Note: the PDK is modified. The flow below ran on ASAP7 with modified .lib files, in which the cells' delays, pin capacitances and power were randomly rescaled. The results are therefore not those of the original ASAP7. The other PDK files (.lef, .gds, wire RC) are unchanged.

--- src/rtl/prog_loader.sv ---
// Boot-time program loader: framed byte stream in, memory writes out.
// Holds the processor in reset until a checksum-verified image is loaded.
module prog_loader #(
  parameter int AW = 8,
  parameter int DW = 8,
  parameter logic [AW-1:0] START_ADDR = '0
) (
  input  logic          clock,
  input  logic          reset,
  input  logic          in_valid,
  input  logic [DW-1:0] in_data,
  output logic          in_ready,
  output logic          mem_we,
  output logic [AW-1:0] mem_addr,
  output logic [DW-1:0] mem_data,
  output logic          cpu_reset,
  output logic          done,
  output logic          error,
  output logic [AW-1:0] count
);

  typedef enum logic [2:0] {
    LEN, DATA, WRITE, CSUM, DONE, ERR
  } state_t;

  state_t        state, state_n;
  logic [AW-1:0] len, len_n;
  logic [AW-1:0] idx, idx_n;
  logic [AW-1:0] addr_n, count_n;
  logic [DW-1:0] sum, sum_n, data_n;
  logic [DW-1:0] total;
  logic          xfer, last;

  assign xfer  = in_valid & in_ready;
  assign total = sum + in_data;
  // len of zero encodes a full 2^AW byte payload
  assign last  = ({1'b0, idx} + 1'b1) == {len == '0, len};

  always_comb begin
    state_n = state;
    len_n   = len;
    idx_n   = idx;
    sum_n   = sum;
    addr_n  = mem_addr;
    data_n  = mem_data;
    count_n = count;
    unique case (state)
      LEN: begin
        if (xfer) begin
          len_n   = AW'(in_data);
          idx_n   = '0;
          sum_n   = '0;
          state_n = DATA;
        end
      end
      DATA: begin
        if (xfer) begin
          data_n  = in_data;
          addr_n  = START_ADDR + idx;
          sum_n   = total;
          state_n = WRITE;
        end
      end
      WRITE: begin
        count_n = count + 1'b1;
        idx_n   = idx + 1'b1;
        state_n = last ? CSUM : DATA;
      end
      CSUM: begin
        if (xfer) state_n = (total == '0) ? DONE : ERR;
      end
      DONE, ERR: ;
      default: state_n = LEN;
    endcase
  end

  always_ff @(posedge clock or posedge reset) begin
    if (reset) begin
      state     <= LEN;
      len       <= '0;
      idx       <= '0;
      sum       <= '0;
      mem_addr  <= START_ADDR;
      mem_data  <= '0;
      count     <= '0;
      in_ready  <= 1'b0;
      mem_we    <= 1'b0;
      cpu_reset <= 1'b1;
      done      <= 1'b0;
      error     <= 1'b0;
    end else begin
      state     <= state_n;
      len       <= len_n;
      idx       <= idx_n;
      sum       <= sum_n;
      mem_addr  <= addr_n;
      mem_data  <= data_n;
      count     <= count_n;
      in_ready  <= (state_n == LEN) || (state_n == DATA)
                || (state_n == CSUM);
      mem_we    <= state_n == WRITE;
      cpu_reset <= state_n != DONE;
      done      <= state_n == DONE;
      error     <= state_n == ERR;
    end
  end

endmodule
--- config.mk ---
export PLATFORM = asap7
export DESIGN_NAME = prog_loader
export DESIGN_NICKNAME = d
export VERILOG_FILES = /design/src/rtl/prog_loader.sv
export SDC_FILE = /design/constraint.sdc
export NUM_CORES = 1
export LEC_CHECK = 0
export BUFFER_PORTS_ARGS = -buffer_cell BUFx2_ASAP7_75t_R
export CAP_MARGIN = 15
export CORE_ASPECT_RATIO = 0.75
export CORE_UTILIZATION = 64
export CORNER = TC
export CTS_CLUSTER_DIAMETER = 50
export CTS_CLUSTER_SIZE = 12
export DETAILED_ROUTE_END_ITERATION = 16
export PLACE_DENSITY = 0.95
export SLEW_MARGIN = 20
export SYNTH_ARGS = -nofsm -noshare
export SYNTH_HDL_FRONTEND = slang
export SYNTH_SLANG_ARGS = --single-unit
export TC_NLDM_LIB_FILES = /design/modified/asap7sc7p5t_AO_RVT_TT_nldm_211120.lib /design/modified/asap7sc7p5t_INVBUF_RVT_TT_nldm_220122.lib /design/modified/asap7sc7p5t_OA_RVT_TT_nldm_211120.lib /design/modified/asap7sc7p5t_SIMPLE_RVT_TT_nldm_211120.lib /design/modified/asap7sc7p5t_SEQ_RVT_TT_nldm_220123.lib
--- constraint.sdc ---
# times in ps, capacitances in fF
create_clock -name clock -period 1350 [get_ports clock]
set_input_delay 202.5 -clock clock [delete_from_list [all_inputs] [get_ports clock]]
set_output_delay 202.5 -clock clock [all_outputs]
set_load 0.5 [all_outputs]
--- asap7_excerpts/config.mk ---
# Some lines of asap7/config.mk
# The design's config.mk overrides what is set with ?=.
export DONT_USE_CELLS          = *x1p*_ASAP7* *xp*_ASAP7*
export DONT_USE_CELLS          += SDF* ICG*
export MIN_ROUTING_LAYER       ?= M2
export MIN_CLK_ROUTING_LAYER   ?= M4
export MAX_ROUTING_LAYER       ?= M7
--- asap7_excerpts/tech.lef ---
# Some lines of asap7/lef/asap7_tech_1x_201209.lef
LAYER M2
  TYPE ROUTING ;
  DIRECTION HORIZONTAL ;
  WIDTH 0.018 ;
  PITCH 0.045 0.036 ;
END M2
LAYER M3
  TYPE ROUTING ;
  DIRECTION VERTICAL ;
  PITCH 0.036 ;
  WIDTH 0.018 ;
END M3
LAYER M4
  TYPE ROUTING ;
  DIRECTION HORIZONTAL ;
  PITCH 0.048 ;
  WIDTH 0.024 ;
END M4
LAYER M5
  TYPE ROUTING ;
  DIRECTION VERTICAL ;
  PITCH 0.048 ;
  WIDTH 0.024 ;
END M5
LAYER M6
  TYPE ROUTING ;
  DIRECTION HORIZONTAL ;
  PITCH 0.064 ;
  WIDTH 0.032 ;
END M6
LAYER M7
  TYPE ROUTING ;
  DIRECTION VERTICAL ;
  PITCH 0.064 ;
  WIDTH 0.032 ;
  TYPE ROUTING ;
  DIRECTION VERTICAL ;
END M7
# Some lines of asap7/lef/asap7sc7p5t_28_R_1x_220121a.lef
SITE asap7sc7p5t
  CLASS CORE ;
  SIZE 0.054 BY 0.270 ;
END asap7sc7p5t
--- asap7_excerpts/setRC.tcl ---
# Some lines of asap7/setRC.tcl
# kohm/um and fF/um, for estimates until the routed wires are extracted.
set_layer_rc -layer M2 -resistance 4.62311E-02 -capacitance 1.84542E-01
set_layer_rc -layer M3 -resistance 3.63251E-02 -capacitance 1.53955E-01
set_layer_rc -layer M4 -resistance 2.03083E-02 -capacitance 1.89434E-01
set_layer_rc -layer M5 -resistance 1.93005E-02 -capacitance 1.71593E-01
set_layer_rc -layer M6 -resistance 1.18619E-02 -capacitance 1.76146E-01
set_layer_rc -layer M7 -resistance 1.25311E-02 -capacitance 1.47030E-01
set_wire_rc -signal -resistance 3.23151E-02 -capacitance 1.73323E-01
set_wire_rc -clock -resistance 5.13971E-02 -capacitance 1.44549E-01
--- asap7_excerpts/modified/cells.lib ---
/* modified .lib: these are not the original PDK's values */
/* Excerpt of the modified library that the flow read. It holds, for a selection of cell families,
   the type with the most total area after synthesis (run 1). It also covers part of the worst setup
   path after layout (run 1). Some of that path's arcs have their delay table, with only the index
   points near the path's slews and loads. Of an arc's conditions, only those that set its delay on
   the path are kept. The other tables are samples, cut to their first index points. All files have
   the units and conditions of the first. Other cells, attributes and tables are omitted. */
/* /design/modified/asap7sc7p5t_AO_RVT_TT_nldm_211120.lib (modified) */
library (asap7sc7p5t_AO_RVT_TT_nldm_211120) {
  delay_model : table_lookup;
  capacitive_load_unit (1,ff);
  leakage_power_unit : "1pW";
  time_unit : "1ps";
  voltage_unit : "1V";
  nom_voltage : 0.7;
  lu_table_template (delay_template_7x7_x1) {
    variable_1 : input_net_transition;
    variable_2 : total_output_net_capacitance;
  }
  cell (AO21x1_ASAP7_75t_R) {
    area : 0.08748;
    leakage_power () {
      value : 52.1732;
    }
    pin (Y) {
      direction : output;
      function : "(A1 * A2) + (B)";
      timing () {
        related_pin : "B";
        timing_sense : positive_unate;
        timing_type : combinational;
        when : "(!A1 * A2)";
        cell_rise (delay_template_7x7_x1) {
          index_1 ("10, 20, 40");
          index_2 ("0.72, 1.44");
          values ( \
            "25.4439, 30.5127", \
            "30.3121, 35.3963", \
            "37.1125, 42.2774" \
          );
        }
      }
    }
    pin (A1) {
      direction : input;
      capacitance : 0.4337;
      rise_capacitance : 0.4337;
      fall_capacitance : 0.427034;
    }
    pin (A2) {
      direction : input;
      capacitance : 0.444616;
      rise_capacitance : 0.444616;
      fall_capacitance : 0.444296;
    }
    pin (B) {
      direction : input;
      capacitance : 0.445175;
      rise_capacitance : 0.440318;
      fall_capacitance : 0.445175;
    }
  }
}
/* /design/modified/asap7sc7p5t_INVBUF_RVT_TT_nldm_220122.lib (modified) */
library (asap7sc7p5t_INVBUF_RVT_TT_nldm_211120) {
  lu_table_template (delay_template_7x7_x1) {
    variable_1 : input_net_transition;
    variable_2 : total_output_net_capacitance;
  }
  cell (BUFx2_ASAP7_75t_R) {
    area : 0.0729;
    leakage_power () {
      value : 98.2267;
    }
    pin (Y) {
      direction : output;
      function : "A";
    }
    pin (A) {
      direction : input;
      capacitance : 0.539622;
      rise_capacitance : 0.539622;
      fall_capacitance : 0.539572;
    }
  }
  cell (BUFx3_ASAP7_75t_R) {
    area : 0.08748;
    pin (Y) {
      direction : output;
      function : "A";
      timing () {
        related_pin : "A";
        timing_sense : positive_unate;
        timing_type : combinational;
        cell_rise (delay_template_7x7_x1) {
          index_1 ("40, 80");
          index_2 ("11.52, 23.04");
          values ( \
            "63.5602, 87.8143", \
            "74.9911, 99.2904" \
          );
        }
      }
    }
    pin (A) {
      direction : input;
      capacitance : 0.635886;
      rise_capacitance : 0.635886;
      fall_capacitance : 0.635862;
    }
  }
  cell (INVx1_ASAP7_75t_R) {
    area : 0.04374;
    leakage_power () {
      value : 41.9502;
    }
    pin (Y) {
      direction : output;
      function : "!A";
      timing () {
        related_pin : "A";
        timing_sense : negative_unate;
        timing_type : combinational;
        cell_rise (delay_template_7x7_x1) {
          index_1 ("40, 80, 160");
          index_2 ("0.72, 1.44");
          values ( \
            "25.7314, 33.9457", \
            "34.5774, 46.1222", \
            "46.8469, 62.8197" \
          );
        }
      }
    }
    pin (A) {
      direction : input;
      capacitance : 0.489743;
      rise_capacitance : 0.489743;
      fall_capacitance : 0.489521;
    }
  }
}
/* /design/modified/asap7sc7p5t_OA_RVT_TT_nldm_211120.lib (modified) */
library (asap7sc7p5t_OA_RVT_TT_nldm_211120) {
  lu_table_template (delay_template_7x7_x1) {
    variable_1 : input_net_transition;
    variable_2 : total_output_net_capacitance;
  }
  power_lut_template (power_template_7x7_x1) {
    variable_1 : input_transition_time;
    variable_2 : total_output_net_capacitance;
  }
  cell (OA21x2_ASAP7_75t_R) {
    area : 0.10206;
    leakage_power () {
      value : 168.931;
    }
    pin (Y) {
      direction : output;
      function : "(A1 * B) + (A2 * B)";
      timing () {
        related_pin : "A1";
        timing_sense : positive_unate;
        timing_type : combinational;
        cell_rise (delay_template_7x7_x1) {
          index_1 ("5, 10");
          index_2 ("1.44, 2.88");
          values ( \
            "29.8696, 35.092", \
            "32.0233, 37.2422" \
          );
        }
      }
      internal_power () {
        related_pin : "B";
        when : "(!A1 * A2)";
        rise_power (power_template_7x7_x1) {
          index_1 ("5, 10");
          index_2 ("1.44, 2.88, 5.76");
          values ( \
            "0.13044, 0.136744, 0.143139", \
            "0.127659, 0.133773, 0.140332" \
          );
        }
      }
    }
    pin (A1) {
      direction : input;
      capacitance : 0.427107;
      rise_capacitance : 0.421302;
      fall_capacitance : 0.427107;
    }
    pin (A2) {
      direction : input;
      capacitance : 0.450366;
      rise_capacitance : 0.449621;
      fall_capacitance : 0.450366;
    }
    pin (B) {
      direction : input;
      capacitance : 0.440944;
      rise_capacitance : 0.440944;
      fall_capacitance : 0.435135;
    }
  }
}
/* /design/modified/asap7sc7p5t_SIMPLE_RVT_TT_nldm_211120.lib (modified) */
library (asap7sc7p5t_SIMPLE_RVT_TT_nldm_211120) {
  lu_table_template (delay_template_7x7_x1) {
    variable_1 : input_net_transition;
    variable_2 : total_output_net_capacitance;
  }
  power_lut_template (power_template_7x7_x1) {
    variable_1 : input_transition_time;
    variable_2 : total_output_net_capacitance;
  }
  cell (AND2x2_ASAP7_75t_R) {
    area : 0.08748;
    leakage_power () {
      value : 82.3823;
    }
    pin (Y) {
      direction : output;
      function : "(A * B)";
    }
    pin (A) {
      direction : input;
      capacitance : 0.517159;
      rise_capacitance : 0.517159;
      fall_capacitance : 0.50301;
    }
    pin (B) {
      direction : input;
      capacitance : 0.563165;
      rise_capacitance : 0.562847;
      fall_capacitance : 0.563165;
    }
  }
  cell (AND3x1_ASAP7_75t_R) {
    area : 0.08748;
    pin (Y) {
      direction : output;
      function : "(A * B * C)";
      timing () {
        related_pin : "C";
        timing_sense : positive_unate;
        timing_type : combinational;
        cell_rise (delay_template_7x7_x1) {
          index_1 ("40, 80, 160");
          index_2 ("0.72, 1.44");
          values ( \
            "50.641, 57.3332", \
            "58.4188, 65.2514", \
            "69.4367, 76.6264" \
          );
        }
      }
    }
    pin (A) {
      direction : input;
      capacitance : 0.631038;
      rise_capacitance : 0.630339;
      fall_capacitance : 0.631038;
    }
    pin (B) {
      direction : input;
      capacitance : 0.591726;
      rise_capacitance : 0.591726;
      fall_capacitance : 0.578978;
    }
    pin (C) {
      direction : input;
      capacitance : 0.59095;
      rise_capacitance : 0.59095;
      fall_capacitance : 0.577026;
    }
  }
  cell (FAx1_ASAP7_75t_R) {
    area : 0.20412;
    leakage_power () {
      value : 150.654;
    }
    pin (CON) {
      direction : output;
      function : "(!A * !B) + (!A * !CI) + (!B * !CI)";
      timing () {
        related_pin : "A";
        timing_sense : negative_unate;
        timing_type : combinational;
        cell_rise (delay_template_7x7_x1) {
          index_1 ("5, 10");
          index_2 ("0.72, 1.44");
          values ( \
            "34.5842, 44.7293", \
            "37.4649, 47.7068" \
          );
        }
      }
    }
    pin (SN) {
      direction : output;
      function : "(A * B * !CI) + (A * !B * CI) + (!A * B * CI) + (!A * !B * !CI)";
    }
    pin (A) {
      direction : input;
      capacitance : 1.35195;
      rise_capacitance : 1.34923;
      fall_capacitance : 1.35195;
    }
    pin (B) {
      direction : input;
      capacitance : 1.47757;
      rise_capacitance : 1.47694;
      fall_capacitance : 1.47757;
    }
    pin (CI) {
      direction : input;
      capacitance : 1.1059;
      rise_capacitance : 1.1043;
      fall_capacitance : 1.1059;
    }
  }
  cell (NAND2x1_ASAP7_75t_R) {
    area : 0.08748;
    leakage_power () {
      value : 40.1436;
    }
    pin (Y) {
      direction : output;
      function : "(!A) + (!B)";
      timing () {
        related_pin : "B";
        timing_sense : negative_unate;
        timing_type : combinational;
        cell_fall (delay_template_7x7_x1) {
          index_1 ("40, 80, 160, 320");
          index_2 ("5.76, 11.52, 23.04");
          values ( \
            "62.5615, 94.2298, 156.92", \
            "82.2276, 119.963, 182.288", \
            "107.548, 157.497, 233.927", \
            "137.932, 207.426, 308.853" \
          );
        }
      }
    }
    pin (A) {
      direction : input;
      capacitance : 0.802048;
      rise_capacitance : 0.802048;
      fall_capacitance : 0.772717;
    }
    pin (B) {
      direction : input;
      capacitance : 0.802168;
      rise_capacitance : 0.800963;
      fall_capacitance : 0.802168;
    }
  }
  cell (NOR2x1_ASAP7_75t_R) {
    area : 0.08748;
    leakage_power () {
      value : 68.9328;
    }
    pin (Y) {
      direction : output;
      function : "(!A * !B)";
      timing () {
        related_pin : "A";
        timing_sense : negative_unate;
        timing_type : combinational;
        cell_rise (delay_template_7x7_x1) {
          index_1 ("5, 10");
          index_2 ("0.72, 1.44, 2.88");
          values ( \
            "14.3391, 18.6737, 27.2131", \
            "16.6621, 21.031, 29.6147" \
          );
        }
      }
    }
    pin (A) {
      direction : input;
      capacitance : 0.89121;
      rise_capacitance : 0.857731;
      fall_capacitance : 0.89121;
    }
    pin (B) {
      direction : input;
      capacitance : 0.90529;
      rise_capacitance : 0.90529;
      fall_capacitance : 0.903092;
    }
  }
  cell (OR3x1_ASAP7_75t_R) {
    area : 0.08748;
    leakage_power () {
      value : 82.9807;
    }
    pin (Y) {
      direction : output;
      function : "(A) + (B) + (C)";
      timing () {
        related_pin : "A";
        timing_sense : positive_unate;
        timing_type : combinational;
        cell_rise (delay_template_7x7_x1) {
          index_1 ("5, 10, 20");
          index_2 ("0.72, 1.44, 2.88");
          values ( \
            "17.4292, 21.4382, 29.0567", \
            "19.6243, 23.6257, 31.2563", \
            "23.3906, 27.4017, 35.0407" \
          );
        }
      }
    }
    pin (A) {
      direction : input;
      capacitance : 0.473207;
      rise_capacitance : 0.473207;
      fall_capacitance : 0.47153;
    }
    pin (B) {
      direction : input;
      capacitance : 0.44245;
      rise_capacitance : 0.433394;
      fall_capacitance : 0.44245;
    }
    pin (C) {
      direction : input;
      capacitance : 0.442678;
      rise_capacitance : 0.432778;
      fall_capacitance : 0.442678;
    }
  }
  cell (TIEHIx1_ASAP7_75t_R) {
    area : 0.04374;
    leakage_power () {
      value : 0.68393;
    }
    pin (H) {
      direction : output;
      function : "1";
    }
  }
  cell (XNOR2x2_ASAP7_75t_R) {
    area : 0.16038;
    leakage_power () {
      value : 134.826;
    }
    pin (Y) {
      direction : output;
      function : "(A * B) + (!A * !B)";
      timing () {
        related_pin : "A";
        timing_sense : positive_unate;
        timing_type : combinational;
        when : "B";
        cell_rise (delay_template_7x7_x1) {
          index_1 ("5, 10, 20");
          index_2 ("1.44, 2.88");
          values ( \
            "26.366, 30.8157", \
            "27.7562, 32.2053", \
            "30.463, 34.8973" \
          );
        }
      }
      internal_power () {
        related_pin : "B";
        when : "!A";
        rise_power (power_template_7x7_x1) {
          index_1 ("5, 10");
          index_2 ("1.44, 2.88");
          values ( \
            "0.426031, 0.43285", \
            "0.422587, 0.429123" \
          );
        }
      }
    }
    pin (A) {
      direction : input;
      capacitance : 1.0991;
      rise_capacitance : 1.09428;
      fall_capacitance : 1.0991;
    }
    pin (B) {
      direction : input;
      capacitance : 1.06259;
      rise_capacitance : 1.06259;
      fall_capacitance : 0.94442;
    }
  }
}
/* /design/modified/asap7sc7p5t_SEQ_RVT_TT_nldm_220123.lib (modified) */
library (asap7sc7p5t_SEQ_RVT_TT_nldm_220123) {
  lu_table_template (delay_template_7x7) {
    variable_1 : input_net_transition;
    variable_2 : total_output_net_capacitance;
  }
  power_lut_template (passive_power_template_7x1) {
    variable_1 : input_transition_time;
  }
  cell (DFFASRHQNx1_ASAP7_75t_R) {
    area : 0.37908;
    leakage_power () {
      value : 239.501;
    }
    pin (QN) {
      direction : output;
      function : "IQN";
      timing () {
        related_pin : "CLK";
        timing_sense : non_unate;
        timing_type : rising_edge;
        cell_fall (delay_template_7x7) {
          index_1 ("40, 80");
          index_2 ("1.44, 2.88");
          values ( \
            "130.187, 147.371", \
            "145.719, 162.908" \
          );
        }
      }
    }
    pin (CLK) {
      direction : input;
      capacitance : 0.374948;
      rise_capacitance : 0.374948;
      fall_capacitance : 0.373488;
      internal_power () {
        when : "(!D * !RESETN * !SETN * !QN)";
        rise_power (passive_power_template_7x1) {
          index_1 ("5, 10");
          values ( \
            "0.18691, 0.184876" \
          );
        }
      }
    }
    pin (D) {
      direction : input;
      capacitance : 0.45496;
      rise_capacitance : 0.45496;
      fall_capacitance : 0.452592;
    }
    pin (RESETN) {
      direction : input;
      capacitance : 0.59923;
      rise_capacitance : 0.59923;
      fall_capacitance : 0.597232;
    }
    pin (SETN) {
      direction : input;
      capacitance : 0.874355;
      rise_capacitance : 0.872564;
      fall_capacitance : 0.874355;
    }
    ff (IQN,IQNN) {
      clear : "!SETN";
      clocked_on : "CLK";
      next_state : "!D";
      preset : "!RESETN";
    }
  }
}
Results with the modified .lib:
Word-level counts from Yosys, hierarchy flattened

Cells that the tools add are included.
Widths: inputs -> output; s select.

Register bits after elaboration: 56
Latch bits: 0
RAM bits: 0
ROM bits: 0
Input port bits: 11
Output and inout port bits: 29
Memories kept: 0

Add/sub/neg operators: 4
Multipliers: 0
Divide/modulo/power cells: 0
Order comparisons: 0
Equality and inequality tests: 14
Shift operators: 0
Multiplexer cells: 10
Bitwise logic cells: 1
Reduce and logical (&&, ||, !) cells: 13

Operator list:

| kind                | count |
|---|---|
| $pmux 8 s2          | 2 |
| $add 8x1->8 const B | 2 |
| $logic_not 8->1     | 2 |
| $mux 8              | 2 |
| $pmux 3 s5          | 1 |
| $eq 3x2->1 const B  | 4 |
| $eq 3x3->1 const B  | 4 |
| $add 8x1->9 const B | 1 |
| $eq 9x9->1          | 1 |
| $mux 3              | 3 |
| $add 8x8->8         | 1 |
| $eq 3x1->1 const B  | 2 |
| $logic_not 3->1     | 2 |
| $reduce_and 2->1    | 3 |
| $ne 2x2->1 const B  | 2 |
| $reduce_bool 2->1   | 2 |
| $ne 3x3->1 const B  | 1 |
| $reduce_and 3->1    | 1 |
| $logic_or 1x1->1    | 2 |
| $mux 2              | 1 |
| $reduce_or 2->1     | 1 |
| $and 1x1->1         | 1 |
| $mux 1              | 1 |

Logic depth before layout (Yosys ltp)

Gate-level depths: netlist (run 1).

Word-level depth: 8
Mapped depth: 11
Depth with buffers taken out: 10

Worst setup path after synthesis (run 1)

No wires, ideal clock.

Kind: input port to flip-flop
Start: input in_data[0]
End: register done
Arrival time: 637.5 ps
Required time: 1,306.5 ps
Setup slack: 669.0 ps
Cell stages on the path: 9
Buffers on the path: 0
Cell sequence: AND2x2 -> FAx1 -> AND2x2 -> AO221x1 -> OA211x2 -> AOI211x1 -> XNOR2x2 -> AND5x2 -> AO21x2

Word-level cells in the longest chain between the ends: 6

Ends and longest elaborated chain:

| what                 | line | source |
|---|---|---|
| from (decl)          | 11   | `input logic [DW-1:0] in_data,` |
| $add 8x8->8          | 35   | `assign total = sum + in_data;` |
| $logic_not 8->1      | 70   | `if (xfer) state_n = (total == '0) ? DONE : ERR;` |
| $mux 1               | 70   |  |
| $mux 3               | 70   |  |
| $pmux 3 s5           | 47   | `unique case (state)` |
| $eq 3x3->1           | 103  | `done <= state_n == DONE;` |
| to (signal assigned) | 89   | `done <= 1'b0;` |
| to (signal assigned) | 103  |  |
| to (decl)            | 17   | `output logic done,` |

Every way passes these cells.
A chain may end at the register's enable or synchronous reset.

Worst setup path after layout (run 1)

Start: register in_ready
End: register sum[0]

Word-level cells in the longest chain between the ends: 3

Ends and longest elaborated chain:

| what                           | line | source |
|---|---|---|
| from (decl)                    | 12   | `output logic in_ready,` |
| from (signal assigned)         | 99   | `in_ready <= (state_n == LEN) \|\| (state_n == DATA)` |
| $and 1x1->1 (*)                | 34   | `assign xfer = in_valid & in_ready;` |
| $ne 2x2->1 (no line)           | -    |  |
| $reduce_and 3->1 (no line) (*) | -    |  |
| to (signal assigned)           | 95   | `sum <= sum_n;` |
| to (decl)                      | 30   | `logic [DW-1:0] sum, sum_n, data_n;` |

Every way passes the cells marked *; elsewhere a longest branch is shown, timed or not.

Use of the excerpt's cells after synthesis (run 1)

Cells by type:

| cell                          | count | area of all instances (sq um) |
|---|---|---|
| DFFASRHQNx1                   | 56    | 21.228 |
| XNOR2x2                       | 24    | 3.849 |
| OA21x2                        | 31    | 3.164 |
| AO21x1                        | 27    | 2.362 |
| INVx1                         | 52    | 2.274 |
| NAND2x1                       | 22    | 1.925 |
| AND2x2                        | 13    | 1.137 |
| OR3x1                         | 11    | 0.962 |
| AND3x1                        | 10    | 0.875 |
| NOR2x1                        | 8     | 0.700 |
| BUFx2                         | 9     | 0.656 |
| FAx1                          | 1     | 0.204 |
| BUFx3                         | 2     | 0.175 |
| TIEHIx1                       | 1     | 0.044 |
| types not in the excerpt (26) | 65    | 8.267 |
| total                         | 332   | 47.822 |

Worst setup path after layout (run 1), arc by arc

Extracted parasitics: loads include the wires, and delays are computed at the effective capacitance, not at the whole load.

Kind: flip-flop to flip-flop
Launch clock arrival: 95.5 ps

Arcs:

| cell        | timing arc | transitions | input wire delay (ps) | input transition (ps) | load capacitance (fF) | cell delay (ps) |
|---|---|---|---|---|---|---|
| DFFASRHQNx1 | CLK->QN    | rise->fall  | 0.0                   | 70.4                  | 2.41                  | 153.4 |
| INVx2       | A->Y       | fall->rise  | 0.2                   | 66.8                  | 1.13                  | 27.7 |
| AND2x2      | A->Y       | rise->rise  | 0.0                   | 31.3                  | 3.24                  | 51.9 |
| AND3x2      | C->Y       | rise->rise  | 0.5                   | 35.1                  | 13.61                 | 106.5 |
| NAND2x1     | B->Y       | rise->fall  | 3.1                   | 123.1                 | 8.17                  | 113.9 |
| INVx1       | A->Y       | fall->rise  | 0.8                   | 152.4                 | 0.74                  | 46.0 |
| BUFx3       | A->Y       | rise->rise  | 0.1                   | 55.2                  | 17.31                 | 78.8 |
| AND3x1      | C->Y       | rise->rise  | 0.7                   | 91.8                  | 0.54                  | 58.3 |
| AO21x1      | B->Y       | rise->rise  | 0.0                   | 21.7                  | 0.66                  | 30.5 |

Arrival time: 768.0 ps
Required time: 1,414.5 ps
Setup slack: 646.5 ps

Results with the modified .lib:
==> results of run 1 <==
==> cell families (layout without fill, tap and decap cells) <==
kind of cell,Yosys count,after routing
xor gates and xnor gates,31,31
DFF,56,56
adders and majority gates,2,2
buffers and inverters,69,105
and+or+nand+nor,82,82
other,1,56
AOI/OAI and AO/OA,91,91
==> cells in the mapped netlist, drive strengths merged (3+ instances only) <==
library cell | n | area, um2
AND2 | 13 | 1.137
BUF | 13 | 1.123
OAI21 | 11 | 1.283
AND3 | 11 | 0.9769
OA21 | 31 | 3.164
OA211 | 6 | 0.6998
NOR2 | 8 | 0.6998
AO21 | 28 | 2.464
OR2 | 5 | 0.4374
DFFASRHQN | 56 | 21.23
NAND2 | 22 | 1.925
XNOR2 | 24 | 3.849
XOR2 | 7 | 1.123
OR3 | 11 | 0.9623
INV | 56 | 2.522
OAI22 | 3 | 0.4374
AND5 | 3 | 0.5249
AND4 | 4 | 0.4082
==> flip-flops by register name (all words and copies together), names as in the netlist <==
register,count
cpu_reset,1
idx,8
len,8
mem_we,1
error,1
sum,8
mem_data,8
count,8
done,1
mem_addr,8
in_ready,1
state,3
==> power by group <==
group | leakage (uW) | internal, uW | total (uW) | switching (uW)
clock network | 0.000477 | 6.81 | 20.3 | 13.5
registers | 0.00786 | 51.4 | 69.2 | 17.8
logic | 0.0178 | 64.3 | 122 | 58.0
==> worst register-to-register path, stage delays in order (launching register included) <==
cell and delay (ps):
DFFASRHQNx1 153, INVx2 28, AND2x2 52, AND3x2 107, NAND2x1 117, INVx1 47, BUFx3 79, AND3x1 59
AO21x1 31
==> final cells by class <==
cell class	count	area (um2)	share of cell area [%]
Tap cell	54	1.575	2.898
Clock buffer	6	0.5103	0.9391
Sequential cell	56	21.23	39.07
Inverter	56	2.537	4.669
Multi-Input combinational cell	206	22.91	42.15
Tie cell	56	2.449	4.508
Clock inverter	2	0.1166	0.2146
Timing Repair Buffer	41	3.018	5.554
==> worst max-delay path by stage <==
| stage | to | cells past startpoint | startpoint | slack (ps) |
|---|---|---|---|---|
| global placement | sum[0]$_DFFE_PP0P_ | 8 | in_valid | 608 |
| finish | sum[0]$_DFFE_PP0P_ | 8 | in_ready$_DFF_PP0_ | 647 |
| global route | sum[0]$_DFFE_PP0P_ | 8 | in_ready$_DFF_PP0_ | 622 |
| floorplan | done$_DFF_PP0_ | 9 | in_data[0] | 669 |
| detailed placement | sum[0]$_DFFE_PP0P_ | 8 | in_valid | 591 |
| CTS | sum[0]$_DFFE_PP0P_ | 8 | in_ready$_DFF_PP0_ | 654 |
==> through the flow <==
stage	hold slack (ps)	worst slack, ps	instance area, um2	power [uW]	instances
after floorplan	102.6	669.0	50.23	170.6	387
after global placement	105.7	608.3	53.71	187.8	469
after detailed placement	107.5	591.4	53.71	191.1	469
after CTS	105.2	653.9	54.34	210.9	477
after global routing	107.6	622.4	54.34	220.4	477
final	104.8	646.5	54.34	211.9	477
==> per-layer routing <==
layer	vias up	GRT usage (%)	wire length [um]
M3	279	17.92	407
M1	1210	-	-
M7	-	0	0
M2	1796	22.39	304
M5	0	2.885	28
M6	0	0	0
M4	28	2.674	109
==> key figures, run 1 <==
Place
  • Detailed Place HPWL: 635.3 um
  • Gpl congestion: 0.5601
  • IO Port Bufs: 39

Timing
  • Crit path time final: 703.5 ps
  • Actual slew at the worst max-slew pin: 215.2 ps
  • Worst Skew: 9.804 ps
  • Final Hold Viols: 0
  • Setup violators final: 0
  • Setup TNS: 0 ps
  • Relative slew slack: 32.76%
  • Slew Limit Fails: 0
  • Final critical-path share of the clock period: 52.11%
  • Max Clk Rate: 1422 MHz
  • RSZ-0062 raised after global routing: false

Synthesis
  • Synth Instances: between 300 and 400
  • Syn_area_per_cell: 0.1440 um2
  • Fraction of the mapped netlist area in adder cells: 0.7012%
  • Syn. warnings: 1
  • Post-synth cell types: 40
  • Number of synthesized register bits: 56
  • Post-synthesis xor/xnor area fraction: between 10% and 20%
  • Largest family of logic cells by synthesized area: compound AO/OA/AOI/OAI gates
  • Simple-Gate Fraction of Synth Area: approximately 16%
  • Async set-or-reset flop fraction in the synthesized netlist: 100.0%
  • Main synth FF type: DFFASRHQNx1
  • Area of the mapped netlist: roughly 48 um2
  • Post-synthesis compound-gate area fraction: 20.67%
  • Register area share after synthesis: between 40% and 50%

Clock network
  • CTS max path bufs: 2
  • CTS tree: done
  • Depth of the CTS H-tree: 2
  • Root Buffer: BUFx2
  • Worst-Skew Late Latency: 95 ps
  • Postcts setup bufs: 0
  • TritonCTS sink count: 56
  • Post-cts resize count: 0
  • Clock-pin slew on the worst setup and hold paths: between 70 and 80 ps
  • Cts bufs inserted: 5
  • Cts-stage hold buffer count: 0

Worst setup path
  • FF-to-FF End: sum[0]$_DFFE_PP0P_
  • Worst Path Required: about 1400 ps
  • Critical Path Source Type: flop
  • Crit-path leading delay family: simple AND/OR/NAND/NOR gates
  • CP Max Fanout: 22
  • Element type at the critical path end: flop
  • Critical path's slowest cell: DFFASRHQNx1
  • CP peak stage delay: roughly 150 ps
  • Worst reg-to-reg path cell count: 8
  • R2r setup slk: 647 ps
  • CP bufs+invs: 3
  • Critical path arrival: 768 ps
  • Critical path class: flop to flop
  • CP cell instances: INVx2, AND2x2, AND3x2, NAND2x1, INVx1, BUFx3, AND3x1, AO21x1
  • R2R Path Start: in_ready$_DFF_PP0_

Routing
  • DRT iter0 DRCs: about 140
  • Total Wirelength: roughly 850 um
  • Wire per inst: 1.782 um
  • # DRC: 0
  • Drt via density: 6.945
  • Drt first pass iters: 4
  • Antenna Violating Nets Remaining: 0
  • Vias post-DR: 3313

Pwr
  • Lkg Pwr: 0.02612 uW
  • PD cells: 3900 nW/um2
  • VDD IR max: 0.001584 V

Floorplanning
  • Starting Density: 66.02%
  • Core area: 72.43 um2
  • Die area: between 100 and 150 um2
  • Vert. Die Dim: 9.486 um
  • Die W: 11.98 um
  • Row count: 27
  • I/O pin count: 40

Final layout
  • Layout Nets: 434
  • # diodes: 0
  • Fillers: 332
  • Syn-to-layout area delta: 13.63%
  • Layout cell share with drive strength beyond 1: between 30% and 40%
  • Commonest non-fill, non-tap cells in the layout: DFFASRHQNx1, TIEHIx1, INVx1, BUFx2, OA21x2
  • Layout Utilization: 75.02%

Hold path
  • Hold Crit Class: flop to flop
  • Min-delay src: sum[1]$_DFFE_PP0P_
  • Hold depth: 1
  • Hold EP: sum[1]$_DFFE_PP0P_

Outcome
  • Outcome: complete, no violations

Global routing
  • Global-route wire length before repair: 1.400 mm
  • Largest net degree at the start of global routing: 57
  • Gr usage total: 9.369%
  • Vias in the first global route: 2996
  • Total gr overflow: 0

Run
  • Max-cap violations: 0
(Power assumes the default switching activity.)
==> run 2: changes to the inputs <==
--- a/config.mk
+++ b/config.mk
@@ -5,15 +5,16 @@
 export SDC_FILE = /design/constraint.sdc
 export NUM_CORES = 1
 export LEC_CHECK = 0
+export ABC_AREA = 1
 export BUFFER_PORTS_ARGS = -buffer_cell BUFx2_ASAP7_75t_R
 export CAP_MARGIN = 15
 export CORE_ASPECT_RATIO = 0.75
-export CORE_UTILIZATION = 64
+export CORE_UTILIZATION = 54
 export CORNER = TC
 export CTS_CLUSTER_DIAMETER = 50
 export CTS_CLUSTER_SIZE = 12
 export DETAILED_ROUTE_END_ITERATION = 16
-export PLACE_DENSITY = 0.95
+export PLACE_DENSITY = 0.89
 export SLEW_MARGIN = 20
 export SYNTH_ARGS = -nofsm -noshare
 export SYNTH_HDL_FRONTEND = slang
==> constraint.sdc (replaced) <==
# times in ps, capacitances in fF
create_clock -name clock -period 600 [get_ports clock]
set_input_delay 90 -clock clock [delete_from_list [all_inputs] [get_ports clock]]
set_output_delay 90 -clock clock [all_outputs]
set_load 0.5 [all_outputs]
Results with the modified .lib:
==> key figures, run 2 <==
Synthesis
  • Syn. warnings: 1
  • Synth Instances: 349
  • Post-synth cell types: 34
  • Top-count cell post-synth: INVx1
  • Async set-or-reset flop fraction in the synthesized netlist: 100.0%
  • Ranking of synthesized cells by area: DFFASRHQNx1, XOR2x2, NOR2x1
  • Post-synth top area share: 43.78%
  • Number of synthesized register bits: 56
  • Register area share after synthesis: 43.78%
  • Dominant cell type by area after synthesis: DFFASRHQNx1
  • Post-synth top cells: INVx1, DFFASRHQNx1, NOR2x1
  • Main synth FF type: DFFASRHQNx1
  • Syn_area_per_cell: 0.1389 um2
  • Area of the mapped netlist: 48.49 um2

Clock network
  • CTS tree: done
  • TritonCTS sink count: 56
  • Depth of the CTS H-tree: 2
  • CTS max path bufs: 2
  • Clock-pin slew on the worst setup and hold paths: around 44 ps
  • Root Buffer: BUFx4
  • Worst-Skew Late Latency: between 90 and 100 ps
  • Cts bufs inserted: 5
  • Post-cts resize count: 0

Final layout
  • # diodes: 0
  • Final cell area excluding filler cells: 55.52 um2
  • Most common cell after layout, fill and taps aside: INVx1
  • Area occupied by multi-input gates: roughly 22 um2
  • Commonest non-fill, non-tap cells in the layout: INVx1, DFFASRHQNx1, TIEHIx1, NOR2x1, BUFx2
  • Syn-to-layout area delta: 14.49%
  • Fin cells: 499
  • Layout Nets: 450
  • Layout cell share with drive strength beyond 1: 26.65%
  • Layout Utilization: 62.84%
  • Fillers: 424
  • Sequential Area: 21.23 um2

Routing
  • Total Wirelength: 777 um
  • Vias post-DR: about 3100
  • DRT iter0 DRCs: 82
  • # DRC: 0
  • Wire per inst: 1.557 um
  • Antenna Violating Nets Remaining: 0
  • Drt via density: 6.138
  • Drt first pass iters: 3

Global routing
  • Global-route wire length before repair: 1.291 mm
  • Total gr overflow: 0
  • Gr usage total: 7.481%
  • Largest net degree at the start of global routing: 42
  • Vias in the first global route: 2870

Timing
  • Final Hold Viols: 0
  • Worst hold slack: 10.33 ps
  • Relative slew slack: around 47%
  • Crit path time final: 584.9 ps
  • Final critical-path share of the clock period: 97.48%
  • RSZ-0062 raised after global routing: true
  • Actual slew at the worst max-slew pin: 168.3 ps
  • Max Clk Rate: around 1700 MHz
  • Setup violators final: 0
  • Slew Limit Fails: 0
  • Worst Skew: around 5.9 ps

Floorplanning
  • Starting Density: 54.88%
  • Row count: 30
  • Core area: 88.35 um2
  • Die W: 12.94 um
  • Die area: 132.1 um2
  • I/O pin count: 40
  • Vert. Die Dim: 10.21 um

Place
  • Detailed Place HPWL: about 600 um
  • IO Port Bufs: 39
  • Placed cells: 486
  • Gpl congestion: 0.5502
  • DP Area: 54.31 um2

Pwr
  • Lkg Pwr: between 0.02 and 0.03 uW
  • Post-route total power: 388.4 uW
  • VDD IR max: approximately 0.0034 V
  • PD cells: between 6000 and 7000 nW/um2

Worst setup path
  • Critical Path Source Type: flop
  • Worst Path Required: 660 ps
  • CP Max Fanout: 3
  • Worst reg-to-reg path cell count: 10
  • Critical path class: flop to flop
  • CP cell instances: NOR2x2, FAx1, INVx1, OR3x1, NOR2x1, OAI21x1, NOR2x1, NAND2x1, OAI21x1, NAND3x2
  • Critical path's slowest cell: DFFASRHQNx1
  • R2R Path Start: sum[0]$_DFFE_PP0P_
  • Critical path arrival: between 600 and 700 ps
  • CP startpoint: sum[0]$_DFFE_PP0P_
  • Element type at the critical path end: flop
  • CP peak stage delay: ~150 ps

Outcome
  • Outcome: complete, no violations

Run
  • Max-cap violations: 0

Hold path
  • Hold Crit Class: input pin to async pin
run 2: cell count changes in the layout (fill, tap and decap cells not counted), sizes merged, moves of 6 or more:
cell	delta
XOR2	+21
BUF	+6
AND2	-10
OA21	-29
AO22	+12
NOR2	+41
XNOR2	-20
OA211	-6
INV	+22
OR3	-6
run 2: final cells by class:
class / instances / share of cell area (%)
clock buffer: 5 / 0.9191
clock inverter: 3 / 0.4989
inverter: 77 / 6.696
multi-input combinational: 194 / 39.57
sequential: 56 / 38.24
tap: 60 / 3.151
tie: 56 / 4.412
timing repair buffer: 48 / 6.513
run 2: final timing paths:
| kind | end | slack [ps] |
|---|---|---|
| worst min-delay path | mem_data[7]$_DFFE_PP0P_ | 10 |
| worst max-delay path | cpu_reset$_DFF_PP1_ | 15 |
| max in group asynchronous | sum[2]$_DFFE_PP0P_ | 428 |
| worst min register to register | count[7]$_DFFE_PP0P_ | 122 |
| worst max register to register | cpu_reset$_DFF_PP1_ | 15 |
| min in group clock | mem_data[7]$_DFFE_PP0P_ | 24 |
run 2: power by group:
part           internal (uW)  switching [uW]  total [uW]  leakage (uW)
Clock                   19.6            32.5        52.1      0.000702
Combinational            101             111         212        0.0178
Sequential              98.4            25.8         124       0.00736
run 2: routing by layer:
metal	up-vias	wire [um]	global-route usage (%)
M1	1177	-	-
M2	1707	305	17.06
M3	156	387	15.42
M4	23	69	2.400
M5	0	14	1.588
M6	0	0	0
M7	-	0	0
run 2: repair_timing:
action / CTS / global route
hold endpoints to repair: 14 / 0
hold buffers: 1 / 0
setup endpoints to repair: 1 / 3
pin swaps: 1 / 2
setup buffers: 1 / 3
run 2: logic make-up (layout without fill, tap and decap cells):
group	Yosys count	count (layout)	synth area share, %
AO/OA/AOI/OAI	67	67	15.15
other	1	56	0.09020
flip-flops	56	56	43.78
adder cells (fa/ha/maj)	1	1	0.4209
AND/OR/NAND/NOR	94	94	19.15
XOR/XNOR	32	32	10.58
buffers and inverters	98	133	10.82
run 2: metrics by stage:
stage	setup slack (ps)	TNS (ps)
detailed placement	12.50	0
global placement	28.13	0
CTS	9.725	0
global route	-13.96	-17.47
finish	15.11	0
floorplan	51.95	0
run 2: worst max-delay path: cells and delay by family (launching register included):
kind / cells / cell delay [ps]
buf+inv: 1 / 33
fa+ha+maj: 1 / 116
flops: 1 / 151
simple gates: 6 / 189
compound gates: 2 / 57
==> run 3: changes to the inputs <==
--- a/config.mk
+++ b/config.mk
@@ -8,13 +8,15 @@
 export ABC_AREA = 1
 export BUFFER_PORTS_ARGS = -buffer_cell BUFx2_ASAP7_75t_R
 export CAP_MARGIN = 15
+export CELL_PAD_IN_SITES_DETAIL_PLACEMENT = 2
+export CELL_PAD_IN_SITES_GLOBAL_PLACEMENT = 2
 export CORE_ASPECT_RATIO = 0.75
-export CORE_UTILIZATION = 54
+export CORE_UTILIZATION = 36
 export CORNER = TC
 export CTS_CLUSTER_DIAMETER = 50
 export CTS_CLUSTER_SIZE = 12
 export DETAILED_ROUTE_END_ITERATION = 16
-export PLACE_DENSITY = 0.89
+export PLACE_DENSITY = 0.88
 export SLEW_MARGIN = 20
 export SYNTH_ARGS = -nofsm -noshare
 export SYNTH_HDL_FRONTEND = slang
Results with the modified .lib:
==> key figures, run 3 (synthesis results as in run 2) <==
Run
  • Max-cap violations: 0

Worst setup path
  • Worst Path Required: 664 ps
  • R2R Path Start: sum[1]$_DFFE_PP0P_
  • R2r setup slk: 34 ps
  • Critical Path Source Type: flop
  • Worst reg-to-reg path cell count: 10
  • Critical path class: flop to flop
  • Element type at the critical path end: flop
  • CP Max Fanout: 4
  • CP startpoint: sum[1]$_DFFE_PP0P_
  • Critical path arrival: 630 ps
  • FF-to-FF End: cpu_reset$_DFF_PP1_

Routing
  • Drt first pass iters: 3
  • Total Wirelength: 953 um
  • # DRC: 0
  • Routed wl M3: 466 um
  • Antenna Violating Nets Remaining: 0
  • Top Layer Used: M5
  • Vias post-DR: 3120
  • WL M4: 63 um
  • Drt via density: 6.094
  • M2 Wirelength: 407 um
  • DRT iter0 DRCs: 85
  • Wire per inst: 1.861 um

Timing
  • Actual slew at the worst max-slew pin: 163.5 ps
  • Setup violators final: 0
  • Final setup margin: ~34 ps
  • Relative slew slack: between 40% and 50%
  • Max Clk Rate: 1767 MHz
  • Crit path time final: ~570 ps
  • Final critical-path share of the clock period: 94.34%
  • RSZ-0062 raised after global routing: false
  • Setup TNS: 0 ps
  • Final Hold Viols: 0
  • Slew Limit Fails: 0
  • Worst Skew: 6.023 ps

Clock network
  • CTS tree: done
  • Post-cts resize count: 0
  • CTS max path bufs: 2
  • Worst-Skew Late Latency: 99 ps
  • Depth of the CTS H-tree: 2
  • TritonCTS sink count: 56
  • Cts bufs inserted: 5
  • Clock-pin slew on the worst setup and hold paths: 48 ps
  • Root Buffer: BUFx4

Outcome
  • Outcome: complete, no violations

Place
  • DP Area: 54.98 um2
  • IO Port Bufs: 39
  • Gpl congestion: 0.5222
  • Post-Place Setup Slack: 11.92 ps
  • Placed cells: about 500
  • Detailed Place HPWL: between 700 and 800 um

Global routing
  • Total gr overflow: 0
  • Global-route wire length before repair: 1.596 mm
  • Vias in the first global route: roughly 3200
  • Largest net degree at the start of global routing: 40
  • Gr usage total: about 6.6%

Floorplanning
  • Row count: 36
  • Die area: 185.6 um2
  • Starting Density: 37.40%
  • I/O pin count: 40
  • Core area: 129.6 um2
  • Vert. Die Dim: 12.05 um
  • Die W: around 15 um

Final layout
  • Final cell area excluding filler cells: 56.29 um2
  • Fin cells: between 500 and 600
  • Commonest non-fill, non-tap cells in the layout: INVx1, DFFASRHQNx1, TIEHIx1, NOR2x1, BUFx2
  • # diodes: 0
  • Syn-to-layout area delta: 16.09%
  • Most common cell after layout, fill and taps aside: INVx1
  • Layout cell share with drive strength beyond 1: 26.82%
  • Layout Nets: 451

Hold path
  • Hold Crit Class: input pin to async pin

Pwr
  • Post-route total power: between 300 and 400 uW
  • PD cells: 7094 nW/um2
  • VDD IR max: 0.001527 V
  • Lkg Pwr: 0.02619 uW
[run 3: cell types whose count changed in the layout (fill, tap and decap cells not counted)]
| cell | before | now |
|---|---|---|
| INVx6 | 1 | 0 |
| INVx3 | 4 | 3 |
| CKINVDCx5p33 | 0 | 1 |
| BUFx6f | 0 | 2 |
[run 3: area by class of cell]
cell class	instances	area (um2)
Clock buffer	6	0.6561
Multi-Input combinational cell	194	21.97
Clock inverter	2	0.4082
Inverter	77	3.718
Sequential cell	56	21.23
Tap cell	72	2.100
Timing Repair Buffer	49	3.762
Tie cell	56	2.449
Fill cell	802	73.35
[run 3: metrics by stage]
stage | hold slack [ps] | utilization [%]
2_1_floorplan | 101.0 | -
3_3_place_gp | 104.6 | 42.41
3_5_place_dp | 105.8 | 42.41
4_1_cts | 10.31 | 43.29
5_1_grt | 6.821 | 43.42
6_report | 9.012 | 43.42
[run 3: worst max-delay path by stage]
stage	to	slack [ps]	cells after the start
floorplan	cpu_reset$_DFF_PP1_	52	10
global placement	cpu_reset$_DFF_PP1_	26	12
detailed placement	cpu_reset$_DFF_PP1_	12	12
CTS	cpu_reset$_DFF_PP1_	16	10
global route	cpu_reset$_DFF_PP1_	4	10
finish	cpu_reset$_DFF_PP1_	34	10
[run 3: per-layer routing]
| metal | GRT usage, % | up-vias |
|---|---|---|
| M1 | - | 1179 |
| M2 | 15.53 | 1812 |
| M3 | 13.13 | 109 |
| M4 | 1.923 | 20 |
| M5 | 1.318 | 0 |
| M6 | 0 | 0 |
| M7 | 0 | - |
[run 3: repair_timing]
action | in CTS | in global routing
endpoints found under the hold margin | 16 | 0
hold buffers | 1 | 0
setup buffers | 0 | 2
setup endpoints to repair | 0 | 3
[run 3: where the power goes]
group | total, uW | internal [uW] | switching [uW]
sequential | 124 | 98.4 | 25.3
clock | 58.1 | 23.6 | 34.5
combinational | 217 | 103 | 114
[run 3: critical path: stages, from the launching register on]
cell	delay [ps]
DFFASRHQNx1	151
INVx4	32
FAx1	107
INVx1	31
OR3x1	31
NOR2x1	18
OAI21x1	20
NOR2x1	25
NAND2x1	33
OAI21x1	39
NAND3x2	42
